This run uses the IHP SG13G2 PDK with a modified .lib file. The gates' delay, capacitance and power values were changed, so the results differ from those of the original IHP SG13G2. The other PDK files (.lef, .gds, wire RC) are unchanged.

$ cat config.mk
export PLATFORM = ihp-sg13g2
export DESIGN_NAME = adc_capture
export DESIGN_NICKNAME = d
export VERILOG_FILES = /design/src/rtl/adc_capture.sv
export SDC_FILE = /design/constraint.sdc
export NUM_CORES = 1
export LEC_CHECK = 0
export ABC_AREA = 1
export BUFFER_PORTS_ARGS = -buffer_cell sg13g2_buf_4
export CORE_MARGIN = 22
export CORE_UTILIZATION = 35
export DETAILED_ROUTE_END_ITERATION = 8
export GPL_TIMING_DRIVEN = 0
export LIB_FILES = /design/modified/sg13g2_stdcell_typ_1p20V_25C.lib
export PLACE_DENSITY = 0.62
export SLEW_MARGIN = 0
export SYNTH_ARGS = -nofsm -noshare
export SYNTH_HDL_FRONTEND = slang
export SYNTH_SLANG_ARGS = --single-unit
$ cat constraint.sdc
create_clock -name i_clk -period 1.8 [get_ports i_clk]
set_clock_uncertainty 0.1 [all_clocks]
set_input_delay 0.36 -clock i_clk [delete_from_list [all_inputs] [get_ports i_clk]]
set_output_delay 0.36 -clock i_clk [all_outputs]
set_load 0.01 [all_outputs]
$ cat src/rtl/adc_capture.sv
// adc_capture: serial ADC frame reader; writes one 12-bit sample per 34-clk frame into a sample buffer.
// Latency: first write 33 clk after the start edge, then one write every 34 clk; done 2 clk after last write.
// Backpressure: none; the buffer write port must accept every wr_en strobe, and start is ignored while busy.
//
// Ports:
//   i_clk, i_rst_n        clock (rising edge) and asynchronous active-low reset
//   i_start               begin a run (only honoured in IDLE, not in the done cycle)
//   i_num_samples[8:0]    samples per run, 0 means 512; latched when the run starts
//   o_cs_n, o_sclk        ADC chip select (active low) and serial clock (clk/2, idles high)
//   i_sdata               ADC serial data, MSB first: 4 leading zeros then 12 data bits
//   o_wr_en/addr/data     one-cycle sample buffer write
//   o_busy, o_done        run in progress / one-cycle completion pulse
//   o_err                 sticky leading-zero violation flag
//
// Build option: define ADC_ZERO_CHECK_EN to build the leading-zero check; otherwise o_err is tied to 0.

module adc_capture (
    input  logic        i_clk,
    input  logic        i_rst_n,
    input  logic        i_start,
    input  logic [8:0]  i_num_samples,
    output logic        o_cs_n,
    output logic        o_sclk,
    input  logic        i_sdata,
    output logic        o_wr_en,
    output logic [8:0]  o_wr_addr,
    output logic [11:0] o_wr_data,
    output logic        o_busy,
    output logic        o_done,
    output logic        o_err
);

    typedef enum logic [1:0] {S_IDLE, S_CONV, S_Q0, S_Q1} state_t;

    state_t      r_state, w_state;
    logic [4:0]  r_h, w_h;              // half-bit counter within a frame
    logic [9:0]  r_cnt, w_cnt;          // samples written so far; 10 bits so 512 fits
    logic [9:0]  r_n, w_n;              // samples requested for this run
    logic [15:0] r_shift, w_shift;
    logic        r_cs_n, w_cs_n;
    logic        r_sclk, w_sclk;
    logic        r_wr_en, w_wr_en;
    logic [8:0]  r_wr_addr, w_wr_addr;
    logic [11:0] r_wr_data, w_wr_data;
    logic        r_busy, w_busy;
    logic        r_done, w_done;
`ifdef ADC_ZERO_CHECK_EN
    logic        r_err, w_err;
`endif

    always_comb begin
        w_state   = r_state;
        w_h       = r_h;
        w_cnt     = r_cnt;
        w_n       = r_n;
        w_shift   = r_shift;
        w_cs_n    = r_cs_n;
        w_sclk    = r_sclk;
        w_wr_en   = 1'b0;
        w_wr_addr = r_wr_addr;
        w_wr_data = r_wr_data;
        w_busy    = r_busy;
        w_done    = 1'b0;
`ifdef ADC_ZERO_CHECK_EN
        w_err     = r_err;
`endif
        case (r_state)
            S_IDLE: begin
                w_cs_n = 1'b1;
                w_sclk = 1'b1;
                w_busy = 1'b0;
                // The done cycle is still IDLE, but a start seen there is dropped.
                if (i_start && !r_done) begin
                    w_state = S_CONV;
                    w_h     = 5'd0;
                    w_cnt   = 10'd0;
                    w_n     = (i_num_samples == 9'd0) ? 10'd512 : {1'b0, i_num_samples};
                    w_cs_n  = 1'b0;
                    w_sclk  = 1'b0;
                    w_busy  = 1'b1;
`ifdef ADC_ZERO_CHECK_EN
                    w_err   = 1'b0;
`endif
                end
            end
            S_CONV: begin
                // Even h means sclk is low now and rises on this edge: sample here.
                if (!r_h[0]) begin
                    w_shift = {r_shift[14:0], i_sdata};
                end
                if (r_h == 5'd31) begin
                    w_state   = S_Q0;
                    w_cs_n    = 1'b1;
                    w_sclk    = 1'b1;
                    w_wr_en   = 1'b1;
                    w_wr_addr = r_cnt[8:0];
                    w_wr_data = r_shift[11:0];
`ifdef ADC_ZERO_CHECK_EN
                    if (|r_shift[15:12]) begin
                        w_err = 1'b1;
                    end
`endif
                end else begin
                    w_h    = r_h + 5'd1;
                    w_sclk = ~r_h[0];
                end
            end
            S_Q0: begin
                w_state = S_Q1;
                w_cnt   = r_cnt + 10'd1;
            end
            default: begin // S_Q1: r_cnt already counts the sample just written
                if (r_cnt < r_n) begin
                    w_state = S_CONV;
                    w_h     = 5'd0;
                    w_cs_n  = 1'b0;
                    w_sclk  = 1'b0;
                end else begin
                    w_state = S_IDLE;
                    w_done  = 1'b1;
                    w_busy  = 1'b0;
                end
            end
        endcase
    end

    always_ff @(posedge i_clk or negedge i_rst_n) begin
        if (!i_rst_n) begin
            r_state   <= S_IDLE;
            r_h       <= 5'd0;
            r_cnt     <= 10'd0;
            r_n       <= 10'd0;
            r_shift   <= 16'd0;
            r_cs_n    <= 1'b1;
            r_sclk    <= 1'b1;
            r_wr_en   <= 1'b0;
            r_wr_addr <= 9'd0;
            r_wr_data <= 12'd0;
            r_busy    <= 1'b0;
            r_done    <= 1'b0;
`ifdef ADC_ZERO_CHECK_EN
            r_err     <= 1'b0;
`endif
        end else begin
            r_state   <= w_state;
            r_h       <= w_h;
            r_cnt     <= w_cnt;
            r_n       <= w_n;
            r_shift   <= w_shift;
            r_cs_n    <= w_cs_n;
            r_sclk    <= w_sclk;
            r_wr_en   <= w_wr_en;
            r_wr_addr <= w_wr_addr;
            r_wr_data <= w_wr_data;
            r_busy    <= w_busy;
            r_done    <= w_done;
`ifdef ADC_ZERO_CHECK_EN
            r_err     <= w_err;
`endif
        end
    end

    assign o_cs_n    = r_cs_n;
    assign o_sclk    = r_sclk;
    assign o_wr_en   = r_wr_en;
    assign o_wr_addr = r_wr_addr;
    assign o_wr_data = r_wr_data;
    assign o_busy    = r_busy;
    assign o_done    = r_done;

`ifdef ADC_ZERO_CHECK_EN
    assign o_err = r_err;
`else
    // Leading-zero bits are shifted in but never inspected in this build.
    logic w_unused_hi;
    assign w_unused_hi = ^r_shift[15:12];
    assign o_err       = 1'b0;
`endif

endmodule
$ cat ihp-sg13g2_excerpts/config.mk
# Excerpt of ihp-sg13g2/config.mk
# A value set with ?= is a default, which the design's own settings replace.
export DONT_USE_CELLS += \
sg13g2_lgcp_1 \
sg13g2_sighold \
sg13g2_slgcp_1 \
sg13g2_dfrbp_2
export CORE_MARGIN ?= 17.5
export PLACE_DENSITY ?= 0.65
export MIN_ROUTING_LAYER    ?= Metal2
export MAX_ROUTING_LAYER    ?= Metal5
$ cat ihp-sg13g2_excerpts/tech.lef
# Excerpt of ihp-sg13g2/lef/sg13g2_tech.lef
LAYER Metal1
  TYPE ROUTING ;
  DIRECTION HORIZONTAL ;
  PITCH 0.42 ;
  WIDTH 0.16 ;
END Metal1
LAYER Metal2
  TYPE ROUTING ;
  DIRECTION VERTICAL ;
  PITCH 0.48 ;
  WIDTH 0.20 ;
END Metal2
LAYER Metal3
  TYPE ROUTING ;
  DIRECTION HORIZONTAL ;
  PITCH 0.42 ;
  WIDTH 0.20 ;
END Metal3
LAYER Metal4
  TYPE ROUTING ;
  DIRECTION VERTICAL ;
  PITCH 0.48 ;
  WIDTH 0.20 ;
END Metal4
LAYER Metal5
  TYPE ROUTING ;
  DIRECTION HORIZONTAL ;
  PITCH 0.42 ;
  WIDTH 0.20 ;
END Metal5
# Excerpt of ihp-sg13g2/lef/sg13g2_stdcell.lef
SITE CoreSite
  CLASS CORE ;
  SIZE 0.48 BY 3.78 ;
END CoreSite
$ cat ihp-sg13g2_excerpts/setRC.tcl
# Excerpt of ihp-sg13g2/setRC.tcl
# kohm/um and pF/um, for estimates until the routed wires are extracted.
set_layer_rc -layer Metal2 -resistance 2.53519E-03 -capacitance 1.69121E-04
set_layer_rc -layer Metal3 -resistance 1.54329E-03 -capacitance 1.82832E-04
set_layer_rc -layer Metal4 -resistance 6.31424E-04 -capacitance 1.66454E-04
set_layer_rc -layer Metal5 -resistance 6.84051E-04 -capacitance 8.57431E-05
set_wire_rc -signal -resistance 2.07259E-03 -capacitance 1.73072E-04
set_wire_rc -clock -resistance 2.48603E-03 -capacitance 1.44812E-04
$ cat ihp-sg13g2_excerpts/modified/cells.lib
/* modified .lib (not the original values) */
/* Excerpt of the modified library that the flow read. Cells: for some kinds of gate, the type with
   the most instances after synthesis of the first run. Some cells of the worst setup path after
   layout of the first run are included. Delay tables are given for some arcs of that path, cut to
   the rows and columns near its slews and loads. Of an arc's conditions, only those that set its
   delay on the path are kept. The other tables are samples, cut to their first index points.
   Everything else is left out. */
/* /design/modified/sg13g2_stdcell_typ_1p20V_25C.lib (modified) */
library (sg13g2_stdcell_typ_1p20V_25C) {
  delay_model : table_lookup;
  capacitive_load_unit (1,pf);
  leakage_power_unit : "1pW";
  time_unit : "1ns";
  voltage_unit : "1V";
  input_threshold_pct_fall : 50;
  input_threshold_pct_rise : 50;
  nom_voltage : 1.2;
  output_threshold_pct_fall : 50;
  output_threshold_pct_rise : 50;
  slew_lower_threshold_pct_fall : 20;
  slew_lower_threshold_pct_rise : 20;
  slew_upper_threshold_pct_fall : 80;
  slew_upper_threshold_pct_rise : 80;
  power_lut_template (POWER_7x7ds1) {
    variable_1 : input_transition_time;
    variable_2 : total_output_net_capacitance;
  }
  lu_table_template (TIMING_DELAY_7x7ds1) {
    variable_1 : input_net_transition;
    variable_2 : total_output_net_capacitance;
  }
  power_lut_template (passive_POWER_7x1ds1) {
    variable_1 : input_transition_time;
  }
  cell (sg13g2_a21oi_2) {
    area : 14.5152;
    cell_leakage_power : 272.446;
    pin (Y) {
      direction : "output";
      function : "!((A1*A2)+B1)";
      timing () {
        related_pin : "B1";
        timing_sense : negative_unate;
        timing_type : combinational;
        when : "(A1 * !A2)";
        cell_rise (TIMING_DELAY_7x7ds1) {
          index_1 ("0.0186, 0.0966");
          index_2 ("0.001, 0.0468");
          values ( \
            "0.0667307, 0.294149", \
            "0.10965, 0.35264" \
          );
        }
      }
    }
    pin (A1) {
      direction : "input";
      capacitance : 0.0072663;
      rise_capacitance : 0.00719764;
      fall_capacitance : 0.00733495;
    }
    pin (A2) {
      direction : "input";
      capacitance : 0.00760035;
      rise_capacitance : 0.0077142;
      fall_capacitance : 0.0074865;
    }
    pin (B1) {
      direction : "input";
      capacitance : 0.00705014;
      rise_capacitance : 0.00722706;
      fall_capacitance : 0.0068732;
    }
  }
  cell (sg13g2_and2_1) {
    area : 9.072;
    cell_leakage_power : 194.03;
    pin (X) {
      direction : "output";
      function : "(A*B)";
    }
    pin (A) {
      direction : "input";
      capacitance : 0.00279682;
      rise_capacitance : 0.00279881;
      fall_capacitance : 0.00279481;
    }
    pin (B) {
      direction : "input";
      capacitance : 0.00278973;
      rise_capacitance : 0.00284845;
      fall_capacitance : 0.00273101;
    }
  }
  cell (sg13g2_and2_2) {
    area : 10.8864;
    pin (X) {
      direction : "output";
      function : "(A*B)";
      timing () {
        related_pin : "B";
        timing_sense : positive_unate;
        timing_type : combinational;
        cell_rise (TIMING_DELAY_7x7ds1) {
          index_1 ("0.0966, 0.174, 0.3294");
          index_2 ("0.001, 0.0468");
          values ( \
            "0.119986, 0.198528", \
            "0.144608, 0.224905", \
            "0.181627, 0.265615" \
          );
        }
      }
    }
    pin (A) {
      direction : "input";
      capacitance : 0.0027925;
      rise_capacitance : 0.0027969;
      fall_capacitance : 0.00278809;
    }
    pin (B) {
      direction : "input";
      capacitance : 0.00280854;
      rise_capacitance : 0.00287255;
      fall_capacitance : 0.00274453;
    }
  }
  cell (sg13g2_buf_16) {
    area : 45.36;
    pin (X) {
      direction : "output";
      function : "A";
      timing () {
        related_pin : "A";
        timing_sense : positive_unate;
        timing_type : combinational;
        cell_rise (TIMING_DELAY_7x7ds1) {
          index_1 ("0.0186, 0.0966, 0.174, 0.3294");
          index_2 ("0.001, 0.3744");
          values ( \
            "0.108581, 0.252087", \
            "0.181603, 0.327425", \
            "0.22897, 0.378704", \
            "0.297852, 0.455844" \
          );
        }
      }
    }
    pin (A) {
      direction : "input";
      capacitance : 0.0218239;
      rise_capacitance : 0.0221898;
      fall_capacitance : 0.0214579;
    }
  }
  cell (sg13g2_buf_8) {
    area : 23.5872;
    cell_leakage_power : 1073.67;
    pin (X) {
      direction : "output";
      function : "A";
    }
    pin (A) {
      direction : "input";
      capacitance : 0.0109642;
      rise_capacitance : 0.0111473;
      fall_capacitance : 0.0107811;
    }
  }
  cell (sg13g2_dfrbpq_1) {
    area : 48.9888;
    cell_leakage_power : 525.831;
    pin (Q) {
      direction : "output";
      function : "IQ";
    }
    pin (CLK) {
      direction : "input";
      capacitance : 0.00337901;
      rise_capacitance : 0.00362261;
      fall_capacitance : 0.00309481;
      internal_power () {
        rise_power (passive_POWER_7x1ds1) {
          index_1 ("0.0186, 0.0966");
          values ( \
            "0.0134771, 0.0130058" \
          );
        }
      }
    }
    pin (D) {
      direction : "input";
      capacitance : 0.00173194;
      rise_capacitance : 0.00171963;
      fall_capacitance : 0.00174426;
    }
    pin (RESET_B) {
      direction : "input";
      capacitance : 0.00620573;
      rise_capacitance : 0.00621784;
      fall_capacitance : 0.00619562;
    }
    ff (IQ,IQN) {
      clear : "RESET_B'";
      clocked_on : "CLK";
      next_state : "D";
    }
  }
  cell (sg13g2_dfrbpq_2) {
    area : 50.8032;
    pin (Q) {
      direction : "output";
      function : "IQ";
      timing () {
        related_pin : "CLK";
        timing_sense : non_unate;
        timing_type : rising_edge;
        cell_rise (TIMING_DELAY_7x7ds1) {
          index_1 ("0.0186, 0.0966");
          index_2 ("0.001, 0.0468");
          values ( \
            "0.232796, 0.332551", \
            "0.284989, 0.384731" \
          );
        }
      }
    }
    pin (CLK) {
      direction : "input";
      capacitance : 0.00339045;
      rise_capacitance : 0.00363447;
      fall_capacitance : 0.00310577;
    }
    pin (D) {
      direction : "input";
      capacitance : 0.0017364;
      rise_capacitance : 0.00172426;
      fall_capacitance : 0.00174855;
    }
    pin (RESET_B) {
      direction : "input";
      capacitance : 0.00625948;
      rise_capacitance : 0.00627212;
      fall_capacitance : 0.00624895;
    }
    ff (IQ,IQN) {
      clear : "RESET_B'";
      clocked_on : "CLK";
      next_state : "D";
    }
  }
  cell (sg13g2_inv_1) {
    area : 5.4432;
    cell_leakage_power : 62.3732;
    pin (Y) {
      direction : "output";
      function : "!(A)";
      timing () {
        related_pin : "A";
        timing_sense : negative_unate;
        timing_type : combinational;
        cell_rise (TIMING_DELAY_7x7ds1) {
          index_1 ("0.0186, 0.0966, 0.174");
          index_2 ("0.001, 0.0234");
          values ( \
            "0.0318753, 0.13159", \
            "0.0617418, 0.197437", \
            "0.0766619, 0.249597" \
          );
        }
      }
    }
    pin (A) {
      direction : "input";
      capacitance : 0.00435852;
      rise_capacitance : 0.00443718;
      fall_capacitance : 0.00427988;
    }
  }
  cell (sg13g2_mux2_1) {
    area : 18.144;
    cell_leakage_power : 238.949;
    pin (X) {
      direction : "output";
      function : "(!S*A0)+(S*A1)";
      timing () {
        related_pin : "A0";
        timing_sense : positive_unate;
        timing_type : combinational;
        cell_rise (TIMING_DELAY_7x7ds1) {
          index_1 ("0.0186, 0.0966");
          index_2 ("0.001, 0.0234");
          values ( \
            "0.131419, 0.248891", \
            "0.190493, 0.30852" \
          );
        }
      }
    }
    pin (A0) {
      direction : "input";
      capacitance : 0.00316983;
      rise_capacitance : 0.00321823;
      fall_capacitance : 0.00312141;
    }
    pin (A1) {
      direction : "input";
      capacitance : 0.00328846;
      rise_capacitance : 0.00333667;
      fall_capacitance : 0.00324024;
    }
    pin (S) {
      direction : "input";
      capacitance : 0.00575735;
      rise_capacitance : 0.00581011;
      fall_capacitance : 0.00570459;
    }
  }
  cell (sg13g2_nand2_1) {
    area : 7.2576;
    cell_leakage_power : 121.868;
    pin (Y) {
      direction : "output";
      function : "!(A*B)";
      internal_power () {
        related_pin : "B";
        rise_power (POWER_7x7ds1) {
          index_1 ("0.0186, 0.0966, 0.174");
          index_2 ("0.001, 0.0234");
          values ( \
            "0.00234014, 0.00251714", \
            "0.00215713, 0.00235383", \
            "0.0022967, 0.00227985" \
          );
        }
      }
    }
    pin (A) {
      direction : "input";
      capacitance : 0.0041846;
      rise_capacitance : 0.00424508;
      fall_capacitance : 0.00412412;
    }
    pin (B) {
      direction : "input";
      capacitance : 0.00431827;
      rise_capacitance : 0.00448924;
      fall_capacitance : 0.00414729;
    }
  }
  cell (sg13g2_nand2_2) {
    area : 10.8864;
    pin (Y) {
      direction : "output";
      function : "!(A*B)";
      timing () {
        related_pin : "A";
        timing_sense : negative_unate;
        timing_type : combinational;
        cell_fall (TIMING_DELAY_7x7ds1) {
          index_1 ("0.0186, 0.0966");
          index_2 ("0.001, 0.0468");
          values ( \
            "0.0352539, 0.163178", \
            "0.0618035, 0.215754" \
          );
        }
      }
    }
    pin (A) {
      direction : "input";
      capacitance : 0.00810785;
      rise_capacitance : 0.00824212;
      fall_capacitance : 0.00797359;
    }
    pin (B) {
      direction : "input";
      capacitance : 0.00828404;
      rise_capacitance : 0.00863085;
      fall_capacitance : 0.00793723;
    }
  }
  cell (sg13g2_nor2_2) {
    area : 10.8864;
    cell_leakage_power : 169.178;
    pin (Y) {
      direction : "output";
      function : "!(A+B)";
      timing () {
        related_pin : "B";
        timing_sense : negative_unate;
        timing_type : combinational;
        cell_fall (TIMING_DELAY_7x7ds1) {
          index_1 ("0.0186, 0.0966");
          index_2 ("0.001, 0.0234");
          values ( \
            "0.0268697, 0.0647501", \
            "0.0525413, 0.118388" \
          );
        }
      }
      internal_power () {
        related_pin : "B";
        rise_power (POWER_7x7ds1) {
          index_1 ("0.0186, 0.0966, 0.174");
          index_2 ("0.001, 0.0234, 0.039");
          values ( \
            "0.00284393, 0.00338484, 0.00345119", \
            "0.00281161, 0.00300423, 0.00307965", \
            "0.00303041, 0.00295948, 0.00303244" \
          );
        }
      }
    }
    pin (A) {
      direction : "input";
      capacitance : 0.00620955;
      rise_capacitance : 0.00616063;
      fall_capacitance : 0.00625847;
    }
    pin (B) {
      direction : "input";
      capacitance : 0.00599662;
      rise_capacitance : 0.0061537;
      fall_capacitance : 0.00583954;
    }
  }
  cell (sg13g2_o21ai_1) {
    area : 9.072;
    cell_leakage_power : 140.57;
    pin (Y) {
      direction : "output";
      function : "!((A1+A2)*B1)";
      timing () {
        related_pin : "A1";
        timing_sense : negative_unate;
        timing_type : combinational;
        cell_rise (TIMING_DELAY_7x7ds1) {
          index_1 ("0.0186, 0.0966, 0.174");
          index_2 ("0.001, 0.0234");
          values ( \
            "0.110957, 0.371221", \
            "0.158278, 0.425013", \
            "0.189047, 0.47105" \
          );
        }
      }
    }
    pin (A1) {
      direction : "input";
      capacitance : 0.00384357;
      rise_capacitance : 0.00394917;
      fall_capacitance : 0.00373797;
    }
    pin (A2) {
      direction : "input";
      capacitance : 0.00380828;
      rise_capacitance : 0.0040214;
      fall_capacitance : 0.00359517;
    }
    pin (B1) {
      direction : "input";
      capacitance : 0.00365898;
      rise_capacitance : 0.00376157;
      fall_capacitance : 0.00355639;
    }
  }
  cell (sg13g2_or2_1) {
    area : 9.072;
    cell_leakage_power : 190.726;
    pin (X) {
      direction : "output";
      function : "(A+B)";
      timing () {
        related_pin : "A";
        timing_sense : positive_unate;
        timing_type : combinational;
        cell_rise (TIMING_DELAY_7x7ds1) {
          index_1 ("0.0186, 0.0966");
          index_2 ("0.001, 0.0234");
          values ( \
            "0.0715857, 0.155373", \
            "0.118784, 0.203236" \
          );
        }
      }
    }
    pin (A) {
      direction : "input";
      capacitance : 0.00357969;
      rise_capacitance : 0.00356599;
      fall_capacitance : 0.00359338;
    }
    pin (B) {
      direction : "input";
      capacitance : 0.00333082;
      rise_capacitance : 0.00340599;
      fall_capacitance : 0.00325564;
    }
  }
  cell (sg13g2_tielo) {
    area : 7.2576;
    cell_leakage_power : 59.005;
    pin (L_LO) {
      direction : "output";
      function : "0";
    }
  }
}
(results with the modified .lib)
Use of the excerpt's cells after synthesis of the first run
{"cell": "dfrbpq_1", "count": 65, "area_um2": 3184.3}
{"cell": "nand2_1", "count": 48, "area_um2": 348.4}
{"cell": "nor2_2", "count": 33, "area_um2": 359.3}
{"cell": "inv_1", "count": 31, "area_um2": 168.7}
{"cell": "o21ai_1", "count": 25, "area_um2": 226.8}
{"cell": "a21oi_2", "count": 19, "area_um2": 275.8}
{"cell": "nand2_2", "count": 15, "area_um2": 163.3}
{"cell": "buf_8", "count": 5, "area_um2": 117.9}
{"cell": "mux2_1", "count": 4, "area_um2": 72.6}
{"cell": "and2_1", "count": 2, "area_um2": 18.1}
{"cell": "and2_2", "count": 1, "area_um2": 10.9}
{"cell": "or2_1", "count": 1, "area_um2": 9.1}
{"cell": "tielo", "count": 1, "area_um2": 7.3}
{"cell": "types not in the excerpt (18)", "count": 66, "area_um2": 631.3}
{"cell": "total", "count": 316, "area_um2": 5593.7}

Worst setup path after layout of the first run, arc by arc
Loads are pin plus wire capacitance. Wire resistance can move a delay away from a plain table lookup.
{"block": "layout_launch", "path_kind": "reg2reg", "launch_clk_at_ns": 0.7970}
{"cell": "dfrbpq_2", "arc": "CLK -> Q", "edges": "rise -> rise", "wire_delay_in_ns": 0.0000, "input_transition_ns": 0.0865, "fanout": 4, "load_cap_pF": 0.0260, "arc_delay_ns": 0.3323}
{"cell": "nand2_2", "arc": "A -> Y", "edges": "rise -> fall", "wire_delay_in_ns": 0.0005, "input_transition_ns": 0.0891, "fanout": 2, "load_cap_pF": 0.0124, "arc_delay_ns": 0.0968}
{"cell": "nor2_2", "arc": "B -> Y", "edges": "fall -> rise", "wire_delay_in_ns": 0.0001, "input_transition_ns": 0.0736, "fanout": 2, "load_cap_pF": 0.0117, "arc_delay_ns": 0.1124}
{"cell": "and2_2", "arc": "B -> X", "edges": "rise -> rise", "wire_delay_in_ns": 0.0002, "input_transition_ns": 0.0974, "fanout": 2, "load_cap_pF": 0.0151, "arc_delay_ns": 0.1444}
{"cell": "nand2_2", "arc": "A -> Y", "edges": "rise -> fall", "wire_delay_in_ns": 0.0002, "input_transition_ns": 0.0489, "fanout": 2, "load_cap_pF": 0.0107, "arc_delay_ns": 0.0747}
{"cell": "nor2_2", "arc": "A -> Y", "edges": "fall -> rise", "wire_delay_in_ns": 0.0001, "input_transition_ns": 0.0657, "fanout": 2, "load_cap_pF": 0.0269, "arc_delay_ns": 0.1833}
{"cell": "buf_8", "arc": "A -> X", "edges": "rise -> rise", "wire_delay_in_ns": 0.0004, "input_transition_ns": 0.1742, "fanout": 6, "load_cap_pF": 0.1104, "arc_delay_ns": 0.3145}
{"cell": "buf_16", "arc": "A -> X", "edges": "rise -> rise", "wire_delay_in_ns": 0.0032, "input_transition_ns": 0.1364, "fanout": 2, "load_cap_pF": 0.0493, "arc_delay_ns": 0.2249}
{"cell": "buf_16", "arc": "A -> X", "edges": "rise -> rise", "wire_delay_in_ns": 0.0007, "input_transition_ns": 0.0601, "fanout": 8, "load_cap_pF": 0.0699, "arc_delay_ns": 0.1732}
{"cell": "nor2_2", "arc": "B -> Y", "edges": "rise -> fall", "wire_delay_in_ns": 0.0014, "input_transition_ns": 0.0619, "fanout": 1, "load_cap_pF": 0.0087, "arc_delay_ns": 0.0593}
{"cell": "a21oi_2", "arc": "B1 -> Y", "edges": "fall -> rise", "wire_delay_in_ns": 0.0001, "input_transition_ns": 0.0505, "fanout": 1, "load_cap_pF": 0.0050, "arc_delay_ns": 0.1044}
{"block": "layout_capture", "arrival_ns": 2.6242, "required_ns": 2.3292, "slack_ns": -0.2949}

(results with the modified .lib)
==> results of run 1 <==
[cells in the final DEF (no fill, tap or decap), types with 3 or more instances in the layout]
cell type and instances:
nand2_1 40, a21oi_2 22, buf_2 20, dfrbpq_1 27, o21ai_1 25, dfrbpq_2 38
nor2_1 11, nand3_1 6, nand4_1 6, mux2_1 4, inv_2 7, inv_1 27
buf_16 12, inv_4 7, buf_1 72, nor2_2 34, buf_8 52, a21oi_1 6
nor2b_1 3, a22oi_1 3, nand2_2 23, buf_4 15, dlygate4sd3_1 10
[routing by layer]
metal,vias up,part of all wire
Metal1,1396,-
Metal3,55,0.41
Metal4,0,0.021
Metal5,-,0
Metal2,1178,0.57
[through the flow]
step,utilization,total power [mW],setup TNS [ns],worst slack [ns],cells
final,0.535,7.41,-8.08,-0.295,487
after global routing,0.535,7.72,-14.33,-0.416,487
after CTS,0.510,7.13,-6.70,-0.246,461
after detailed placement,0.401,4.98,-56.56,-0.975,374
after global placement,0.392,4.92,-17.83,-0.384,354
after floorplan,-,4.37,-2.22,-0.0936,316
[flip-flops by register name, indices dropped and copies added, names as in the netlist]
| name | count |
|---|---|
| r_n | 10 |
| o_sclk | 1 |
| o_done | 1 |
| r_shift | 12 |
| r_state | 2 |
| o_wr_data | 12 |
| o_wr_addr | 9 |
| r_h | 5 |
| o_busy | 1 |
| o_cs_n | 1 |
| r_cnt | 10 |
| o_wr_en | 1 |
[cell usage after synthesis, drive strengths merged]
master  count  area [um^2]
o21ai      25          227
tielo       1         7.26
a21oi      28          357
or2         1         9.07
nand2b      3         32.7
a22oi       3         32.5
a21o        1         12.7
dfrbpq     65         3180
nor3        2         32.7
nand3b      2         25.4
nand2      63          512
and2        3         29.0
nor2b       4         39.9
a221oi      1         14.5
mux2        4         72.6
nand4       6         65.3
nor2       45          446
inv        41          259
nand3       6         54.4
nor4        2         21.8
buf        10          158
[layout make-up]
type / instances / area [um^2]
fill: 842 / 7320
tie: 1 / 7.26
sequential: 65 / 3250
clock buffer: 32 / 528
timing repair buffer: 139 / 2040
inverter: 41 / 274
multi-input combinational: 199 / 2030
buffer: 10 / 292
[tightest hold or removal path, cell delays in order]
cell     delay [ns]
buf_4          0.11
nor2b_1        0.13
nand2_2        0.10
buf_2          0.24
o21ai_1        0.13
[worst paths after layout]
kind                       slack [ns]              startpoint                        to  cells after the start
max                             -0.29      r_h[0]$_DFFE_PN0P_  o_wr_addr[0]$_DFFE_PN0P_                     10
min                              0.22                 i_start        r_n[1]$_DFFE_PN0P_                      5
max reg2reg                     -0.29      r_h[0]$_DFFE_PN0P_  o_wr_addr[0]$_DFFE_PN0P_                     10
min reg2reg                      0.37  r_shift[5]$_DFFE_PN0P_    r_shift[6]$_DFFE_PN0P_                      2
max in group asynchronous        0.21                 i_rst_n  o_wr_addr[4]$_DFFE_PN0P_                      4
min in group asynchronous        0.56                 i_rst_n   r_shift[11]$_DFFE_PN0P_                      3
[power breakdown]
part	internal, mW	switching [mW]
clock	1.04	0.507
sequential	3.32	0.318
combinational	1.29	0.940
total	5.65	1.76
[cell families after synthesis]
kind of cell    synth area share
flops                      0.569
simple gates               0.227
compound gates             0.115
buf+inv                   0.0746
other cells              0.00130
mux                       0.0130
[repair_timing]
item | CTS | global route
hold endpoints to repair | 11 | 0
hold buffers | 10 | 0
endpoints found under the setup margin | 92 | 85
setup buffers | 48 | 29
gates resized for setup | 103 | 28
pin swaps | 16 | 10
==> flow_summary.toml, run 1 <==
[status]
outcome = "finished, violations left"
violations = "max-fanout violations, negative setup slack"

[critical_path]
crit_top_cell = "nor2_2"
max_stage_delay_ns = 0.33
slowest_stage = "dfrbpq_2"
crit_type = "register to register"
worst_setup_path_end_kind = "register"
crit_chain = "nand2_2 > nor2_2 > and2_2 > nand2_2 > nor2_2 > buf_8 > buf_16 > buf_16 > nor2_2 > a21oi_2"
crit_required_ns = 2.33
critPathBufInv = 3
critPathTopFamily = "buffers and inverters"
cp_max_fo = 8
worst_setup_path_start_kind = "register"
cp_data_arrival_time_ns = 2.62

[clock_network]
clockBufferDepth = 2
root_buffer = "buf_4"
cts_tree = "done"
clk_latency_ns = 0.80
path_clk_slew_ns = 0.09
h-tree-depth = 4
cts_made_buffers = 17
clock-sinks = 65

[logic_synthesis]
avgSynthCellArea_um2 = 17.7
ys_seq_area_frac = 0.569
yosysWarnings = 1
synth_nets = 329
synth_area_um2 = 5590
ys_ff_latch = 65
yosysUniqueCellTypes = 31
syn_inst = 316

[global_route]
use_metal2 = 0.142
gr-total-overflow = 0
grt_pass1_wl_um = 17800
antenna_found_initial = 0
grt_max_degree = 17
grt.total_usage = 0.0556
grtUsagemetal4 = 0
first_global_vias = 2747
grt-busiest-layer = "Metal2"
globalRoutemetal3Util = 0.0866

[sta]
setup_viol = 36
drv_fanout = 1
worstMarginPinSlew_ns = 0.537
min_period_ns = 2.09
finalCritPeriodShare = 1.16
fmax_mhz = 477
whs_ns = 0.218
final.setup.worst_slack_ns = -0.295
maxSlewHeadroom = 0.786
drv_slew = 0
grt_setup_unrepaired = "yes"
hold_violations = 0

[placement]
hpwlAfterDp_um = 7370
place.gp.congestion = 0.489
port_buffers = 38
dpl-instance-area_um2 = 6310

[layout]
fin_area_um2 = 8420
drive_above_1_share = 0.483
antennaDiodeCount = 0
areaGrowthSynthToFinish_pct = 50.6
fin_nets = 487

[pwr]
ir_drop_v = 0.00912
power.leakage_nw = 604
power_density_nw_per_um2 = 880

[die]
io-pin-count = 40
initial_core_util = 0.355
dieArea_um2 = 29000
rows = 33
core_area_um2 = 15700
die_w_um = 170
fp.dieH_um = 170
nWellTaps = 0

[routing]
vias_per_cell = 5.40
routedWlPerCell_um = 23.6
postRouteAntennaNets = 0
firstDrtPassIters = 4
wl_metal4_um = 238
vias = 2629
wl_metal2_um = 6510
route.detailed.drc = 0
totalWireLength_um = 11500
dr_wl_metal3_um = 4740
first_iter_violations = 127

[flow_run]
cap_viol_max_count = 0

[worst_hold_path]
worstHoldPathType = "input port to register"
(Power assumes the default switching activity.)
==> inputs of run 2 (changes only) <==
- TNS_END_PERCENT: not set -> 1
(results with the modified .lib)
==> run 2 against run 1 <==
  * The run still ends with max-fanout violations, negative setup slack unresolved
  * Total power down 7.1%
  * Worst hold slack worse by 0.018 ns
  * Clock power about the same
  * First-iteration DRC count down 45%
  * Via count down 8.5%
  * Critical endpoint is now r_h[1]$_DFFE_PN0P_
==> flow_summary.toml, run 2 (synthesis gave the netlist of run 1 again) <==
[die]
die_w_um = 170
initial_core_util = 0.355
rows = 33
nWellTaps = 0
fp.dieH_um = 170
core_area_um2 = 15700
io-pin-count = 40
dieArea_um2 = 29000

[pwr]
pwr-share-seq = 0.524
power.leakage_nw = 621
p_sw_frac = 0.231
switching_power_mw = 1.59
ir_drop_v = 0.0183
power_frac_comb = 0.253
intPower_mw = 5.30
power_density_nw_per_um2 = 893
clkPwrFrac = 0.223

[global_route]
first_global_vias = 2547
globalRoutemetal3Util = 0.0809
grt-busiest-layer = "Metal2"
grt.total_usage = 0.0505
gr-total-overflow = 0
grtUsagemetal4 = 0.00205
grt_max_degree = 17
antenna_found_initial = 0
use_metal2 = 0.124
grt_pass1_wl_um = 16100

[sta]
worstMarginPinSlew_ns = 0.534
fmax_mhz = 460
whs_ns = 0.200
hold_violations = 0
final.setup.worst_slack_ns = -0.374
grt_setup_unrepaired = "yes"
drv_slew = 0
finalCritPeriodShare = 1.21
maxSlewHeadroom = 0.787
setup_viol = 52
min_period_ns = 2.17
drv_fanout = 1

[critical_path]
crit_required_ns = 2.32
startpoint = "r_h[1]$_DFFE_PN0P_"
cp_data_arrival_time_ns = 2.70
worst_setup_path_start_kind = "register"
rr_startpoint = "r_h[1]$_DFFE_PN0P_"
cp_max_fo = 5
crit_type = "register to register"
worst_setup_path_end_kind = "register"

[layout]
final_common_cell = "nand2_1"
final_cell_mix = "nand2_1, buf_8, dfrbpq_1"
fin_nets = 434
drive_above_1_share = 0.484
finish.utilization = 0.490
areaGrowthSynthToFinish_pct = 37.9
antennaDiodeCount = 0
fill_cells = 901

[placement]
hpwlAfterDp_um = 7400
place.gp.congestion = 0.478
port_buffers = 38

[routing]
first_iter_violations = 70
vias_per_cell = 5.54
totalWireLength_um = 10400
postRouteAntennaNets = 0
firstDrtPassIters = 4
route.detailed.drc = 0
vias = 2406
routedWlPerCell_um = 24.0

[clock_network]
cts_tree = "done"
clock-sinks = 65
root_buffer = "buf_4"
clockBufferDepth = 2
h-tree-depth = 4
path_clk_slew_ns = 0.09
clk_latency_ns = 0.80
cts_made_buffers = 17

[worst_hold_path]
worstHoldPathType = "input port to register"
worstHoldStart = "i_start"

[status]
violations = "max-fanout violations, negative setup slack"
outcome = "finished, violations left"

[flow_run]
cap_viol_max_count = 0
-- run 2: changes by cell type in the layout (fill, tap and decap cells not counted), moves of 3 or more --
cell	before	now
buf_1	72	24
nand2_2	23	15
dfrbpq_1	27	34
buf_16	12	7
buf_8	52	45
inv_1	27	30
buf_4	15	21
dfrbpq_2	38	31
nand2_1	40	48
-- run 2: power by group through the flow --
stage	Combinational, mW	Sequential, mW	Clock, mW
2_1_floorplan	0.788	3.58	0
3_3_place_gp	1.33	3.59	0
3_5_place_dp	1.38	3.59	0
4_1_cts	1.61	3.56	1.56
5_1_grt	1.91	3.65	1.63
6_report	1.74	3.61	1.54
-- run 2: layer usage --
layer / vias to the layer above / wire length [um]
Metal1: 1302 / -
Metal2: 1087 / 5690
Metal3: 17 / 4590
Metal4: 0 / 144
Metal5: - / 0
-- run 2: critical path, cell delays in order (launching register included) --
cell	delay [ns]
dfrbpq_2	0.31
nand2_2	0.09
nor2_2	0.10
and2_2	0.14
nand2_2	0.08
nor2_2	0.19
buf_8	0.28
buf_8	0.19
inv_4	0.05
nand2b_2	0.05
inv_2	0.06
nand3_1	0.16
nand2_1	0.13
nand2_1	0.08
-- run 2: layout make-up --
type,count,area [um^2],area share
tie cells,1,7.26,0.000941
inverters,41,261,0.0339
multi-input cells,199,2000,0.259
flip-flops and latches,65,3240,0.420
clock buffers,32,528,0.0684
plain buffers,10,227,0.0294
repair buffers,86,1460,0.189
-- run 2: what timing repair did --
item	in CTS	in global routing
resized for setup	54	36
hold buffers	10	0
setup endpoints to repair	85	92
setup buffers	11	7
hold endpoints to repair	11	0
pin swaps	11	10
-- run 2: worst paths after layout --
kind	slack (ns)	cells past startpoint	endpoint
max reg2reg	-0.37	13	r_h[1]$_DFFE_PN0P_
min	0.20	6	o_cs_n$_DFFE_PN1P_
max in group asynchronous	0.29	4	o_wr_data[7]$_DFFE_PN0P_
min in group asynchronous	0.57	3	r_shift[11]$_DFFE_PN0P_
max	-0.37	13	r_h[1]$_DFFE_PN0P_
min reg2reg	0.37	2	o_sclk$_DFFE_PN1P_
-- run 2: metrics by stage --
step / instances / worst slack, ns / cell area (um^2) / TNS [ns] / power (mW)
after floorplan: 316 / -0.0937 / 5600 / -2.31 / 4.36
after detailed placement: 374 / -1.07 / 6300 / -58.13 / 4.97
after CTS: 427 / -0.341 / 7430 / -8.00 / 6.73
after global placement: 354 / -0.370 / 6150 / -18.77 / 4.91
after global routing: 434 / -0.491 / 7720 / -15.63 / 7.19
final: 434 / -0.374 / 7720 / -9.91 / 6.89
==> inputs of run 3 (changes only) <==
- ABC_AREA: 1 -> 0
(results with the modified .lib)
==> run 3 against run 2 <==
  * Highest routed layer unchanged
  * The flow still finishes with violations (max-fanout violations, negative setup slack)
  * Worst hold slack worse by 0.042 ns
  * Register-to-register slack better by 0.20 ns
  * Clock-buffer cell count unchanged
  * First-iteration DRC count rose by 43%
==> flow_summary.toml, run 3 <==
[layout]
drive_above_1_share = 0.421
fill_cells = 798
fin_nets = 366
ff_latch_area_um2 = 3260
finish.utilization = 0.499
multiInputGateArea_um2 = 2010
antennaDiodeCount = 0
areaGrowthSynthToFinish_pct = 38.6
fin_cells = 366
final_cell_mix = "buf_8, mux2_1, dfrbpq_2"
final_common_cell = "buf_8"

[sta]
drv_fanout = 1
drv_slew = 0
min_period_ns = 1.98
grt_setup_unrepaired = "yes"
maxSlewHeadroom = 0.783
hold_violations = 0
finalCritPeriodShare = 1.10
setup_viol = 44
fmax_mhz = 505
final.setup.worst_slack_ns = -0.179
worstMarginPinSlew_ns = 0.545
fin_setup_tns_ns = -4.18

[placement]
hpwlAfterDp_um = 6850
place.gp.congestion = 0.507
port_buffers = 38
dpl.cell_count = 308

[pwr]
power_frac_comb = 0.267
p_sw_frac = 0.219
power_density_nw_per_um2 = 968
power.leakage_nw = 584
pwr-share-seq = 0.520
intPower_mw = 5.62
finalPower_mw = 7.20
ir_drop_v = 0.0204
clkPwrFrac = 0.214
switching_power_mw = 1.58

[clock_network]
root_buffer = "buf_4"
clk_latency_ns = 0.80
clockBufferDepth = 2
path_clk_slew_ns = 0.09
h-tree-depth = 4
clock-sinks = 65
cts_tree = "done"
cts_made_buffers = 17

[status]
outcome = "finished, violations left"
violations = "max-fanout violations, negative setup slack"

[logic_synthesis]
synth_nets = 263
synth_commonest_cells = "dfrbpq_1, mux2_1, o21ai_1"
yosysUniqueCellTypes = 37
synth_ff_type = "dfrbpq_1"
yosysWarnings = 1
synth_area_um2 = 5370
synth_most_common_cell = "dfrbpq_1"
ys_seq_area_frac = 0.593
avgSynthCellArea_um2 = 21.5
ys_ff_latch = 65
synth_top_area_share = 0.593
syn_inst = 250
synth_top_cell_by_area = "dfrbpq_1"
yosys-top-cells-area = "dfrbpq_1, mux2_1, o21ai_1"

[routing]
first_iter_violations = 100
postRouteAntennaNets = 0
totalWireLength_um = 9860
routedWlPerCell_um = 26.9
route.detailed.drc = 0
firstDrtPassIters = 4
vias = 2218
vias_per_cell = 6.06

[die]
core_area_um2 = 14900
io-pin-count = 40
die_w_um = 168
fp.dieH_um = 168
initial_core_util = 0.360
rows = 32
nWellTaps = 0
dieArea_um2 = 28200

[worst_hold_path]
worstHoldPathType = "input port to register"
worstHoldStart = "i_start"

[critical_path]
worst_setup_path_start_kind = "register"
rr_startpoint = "r_cnt[0]$_DFFE_PN0P_"
cp_data_arrival_time_ns = 2.46
worst_setup_path_end_kind = "register"
crit_type = "register to register"
cp_max_fo = 8
crit_required_ns = 2.28
startpoint = "r_cnt[0]$_DFFE_PN0P_"

[global_route]
antenna_found_initial = 0
gr-total-overflow = 0
grt_max_degree = 17
first_global_vias = 2331
grt.total_usage = 0.0496
grt_pass1_wl_um = 15400

[flow_run]
cap_viol_max_count = 0
## run 3: routing by layer
metal | track usage | vias to the layer above | share of wire | wire [um]
Metal1 | - | 1163 | - | -
Metal2 | 0.120 | 1019 | 0.54 | 5290
Metal3 | 0.0825 | 36 | 0.45 | 4440
Metal4 | 0 | 0 | 0.013 | 127
Metal5 | 0 | - | 0 | 0
## run 3: worst max-delay path: stages, from the launching register on
cell and delay [ns]:
dfrbpq_2 0.36, nor2b_1 0.15, a221oi_1 0.18, a221oi_1 0.29, or2_2 0.22, a21oi_2 0.18, a221oi_1 0.28
## run 3: metrics by stage
step | hold slack [ns] | setup WS [ns] | instance area (um^2)
2_1_floorplan | 0.364 | -0.0849 | 5370
3_3_place_gp | 0.379 | -0.538 | 5930
3_5_place_dp | 0.382 | -1.02 | 6070
4_1_cts | 0.125 | -0.162 | 7240
5_1_grt | 0.143 | -0.294 | 7440
6_report | 0.158 | -0.179 | 7440
## run 3: cell type report
cell class	count	area share
flip-flops and latches	65	0.438
multi-input cells	160	0.271
repair buffers	85	0.192
clock buffers	32	0.0710
inverters	17	0.0149
plain buffers	6	0.0124
tie cells	1	0.000975
## run 3: cells by family after synthesis
| family | after synthesis | synth area share |
|---|---|---|
| AOI/OAI and AO/OA | 45 | 0.0912 |
| xor gates and xnor gates | 2 | 0.00541 |
| buffers and inverters | 24 | 0.0362 |
| DFF | 65 | 0.593 |
| muxes | 46 | 0.157 |
| other | 1 | 0.00135 |
| and+or+nand+nor | 67 | 0.116 |
## run 3: power by group through the flow
| stage | Clock (mW) | Combinational, mW | Sequential [mW] |
|---|---|---|---|
| 2_1_floorplan | 0 | 0.859 | 3.67 |
| 3_3_place_gp | 0 | 1.35 | 3.72 |
| 3_5_place_dp | 0 | 1.41 | 3.74 |
| 5_1_grt | 1.63 | 2.06 | 3.79 |
| 4_1_cts | 1.56 | 1.74 | 3.68 |
| 6_report | 1.54 | 1.92 | 3.74 |
## run 3: what timing repair did
item / CTS / global route
pin swaps: 11 / 2
setup buffers: 17 / 0
gates resized for setup: 71 / 33
cloned: 0 / 0
hold buffers: 10 / 0
endpoints found under the setup margin: 90 / 91
hold endpoints to repair: 11 / 0
## run 3: worst paths after layout
path	slack, ns	end	depth (start not counted)
max in group asynchronous	0.15	o_wr_data[7]$_DFFE_PN0P_	4
worst max register to register	-0.18	o_sclk$_DFFE_PN1P_	6
worst min-delay path	0.16	r_n[6]$_DFFE_PN0P_	6
worst max-delay path	-0.18	o_sclk$_DFFE_PN1P_	6
worst min register to register	0.41	r_cnt[3]$_DFFE_PN0P_	1
min in group asynchronous	0.62	r_shift[2]$_DFFE_PN0P_	3
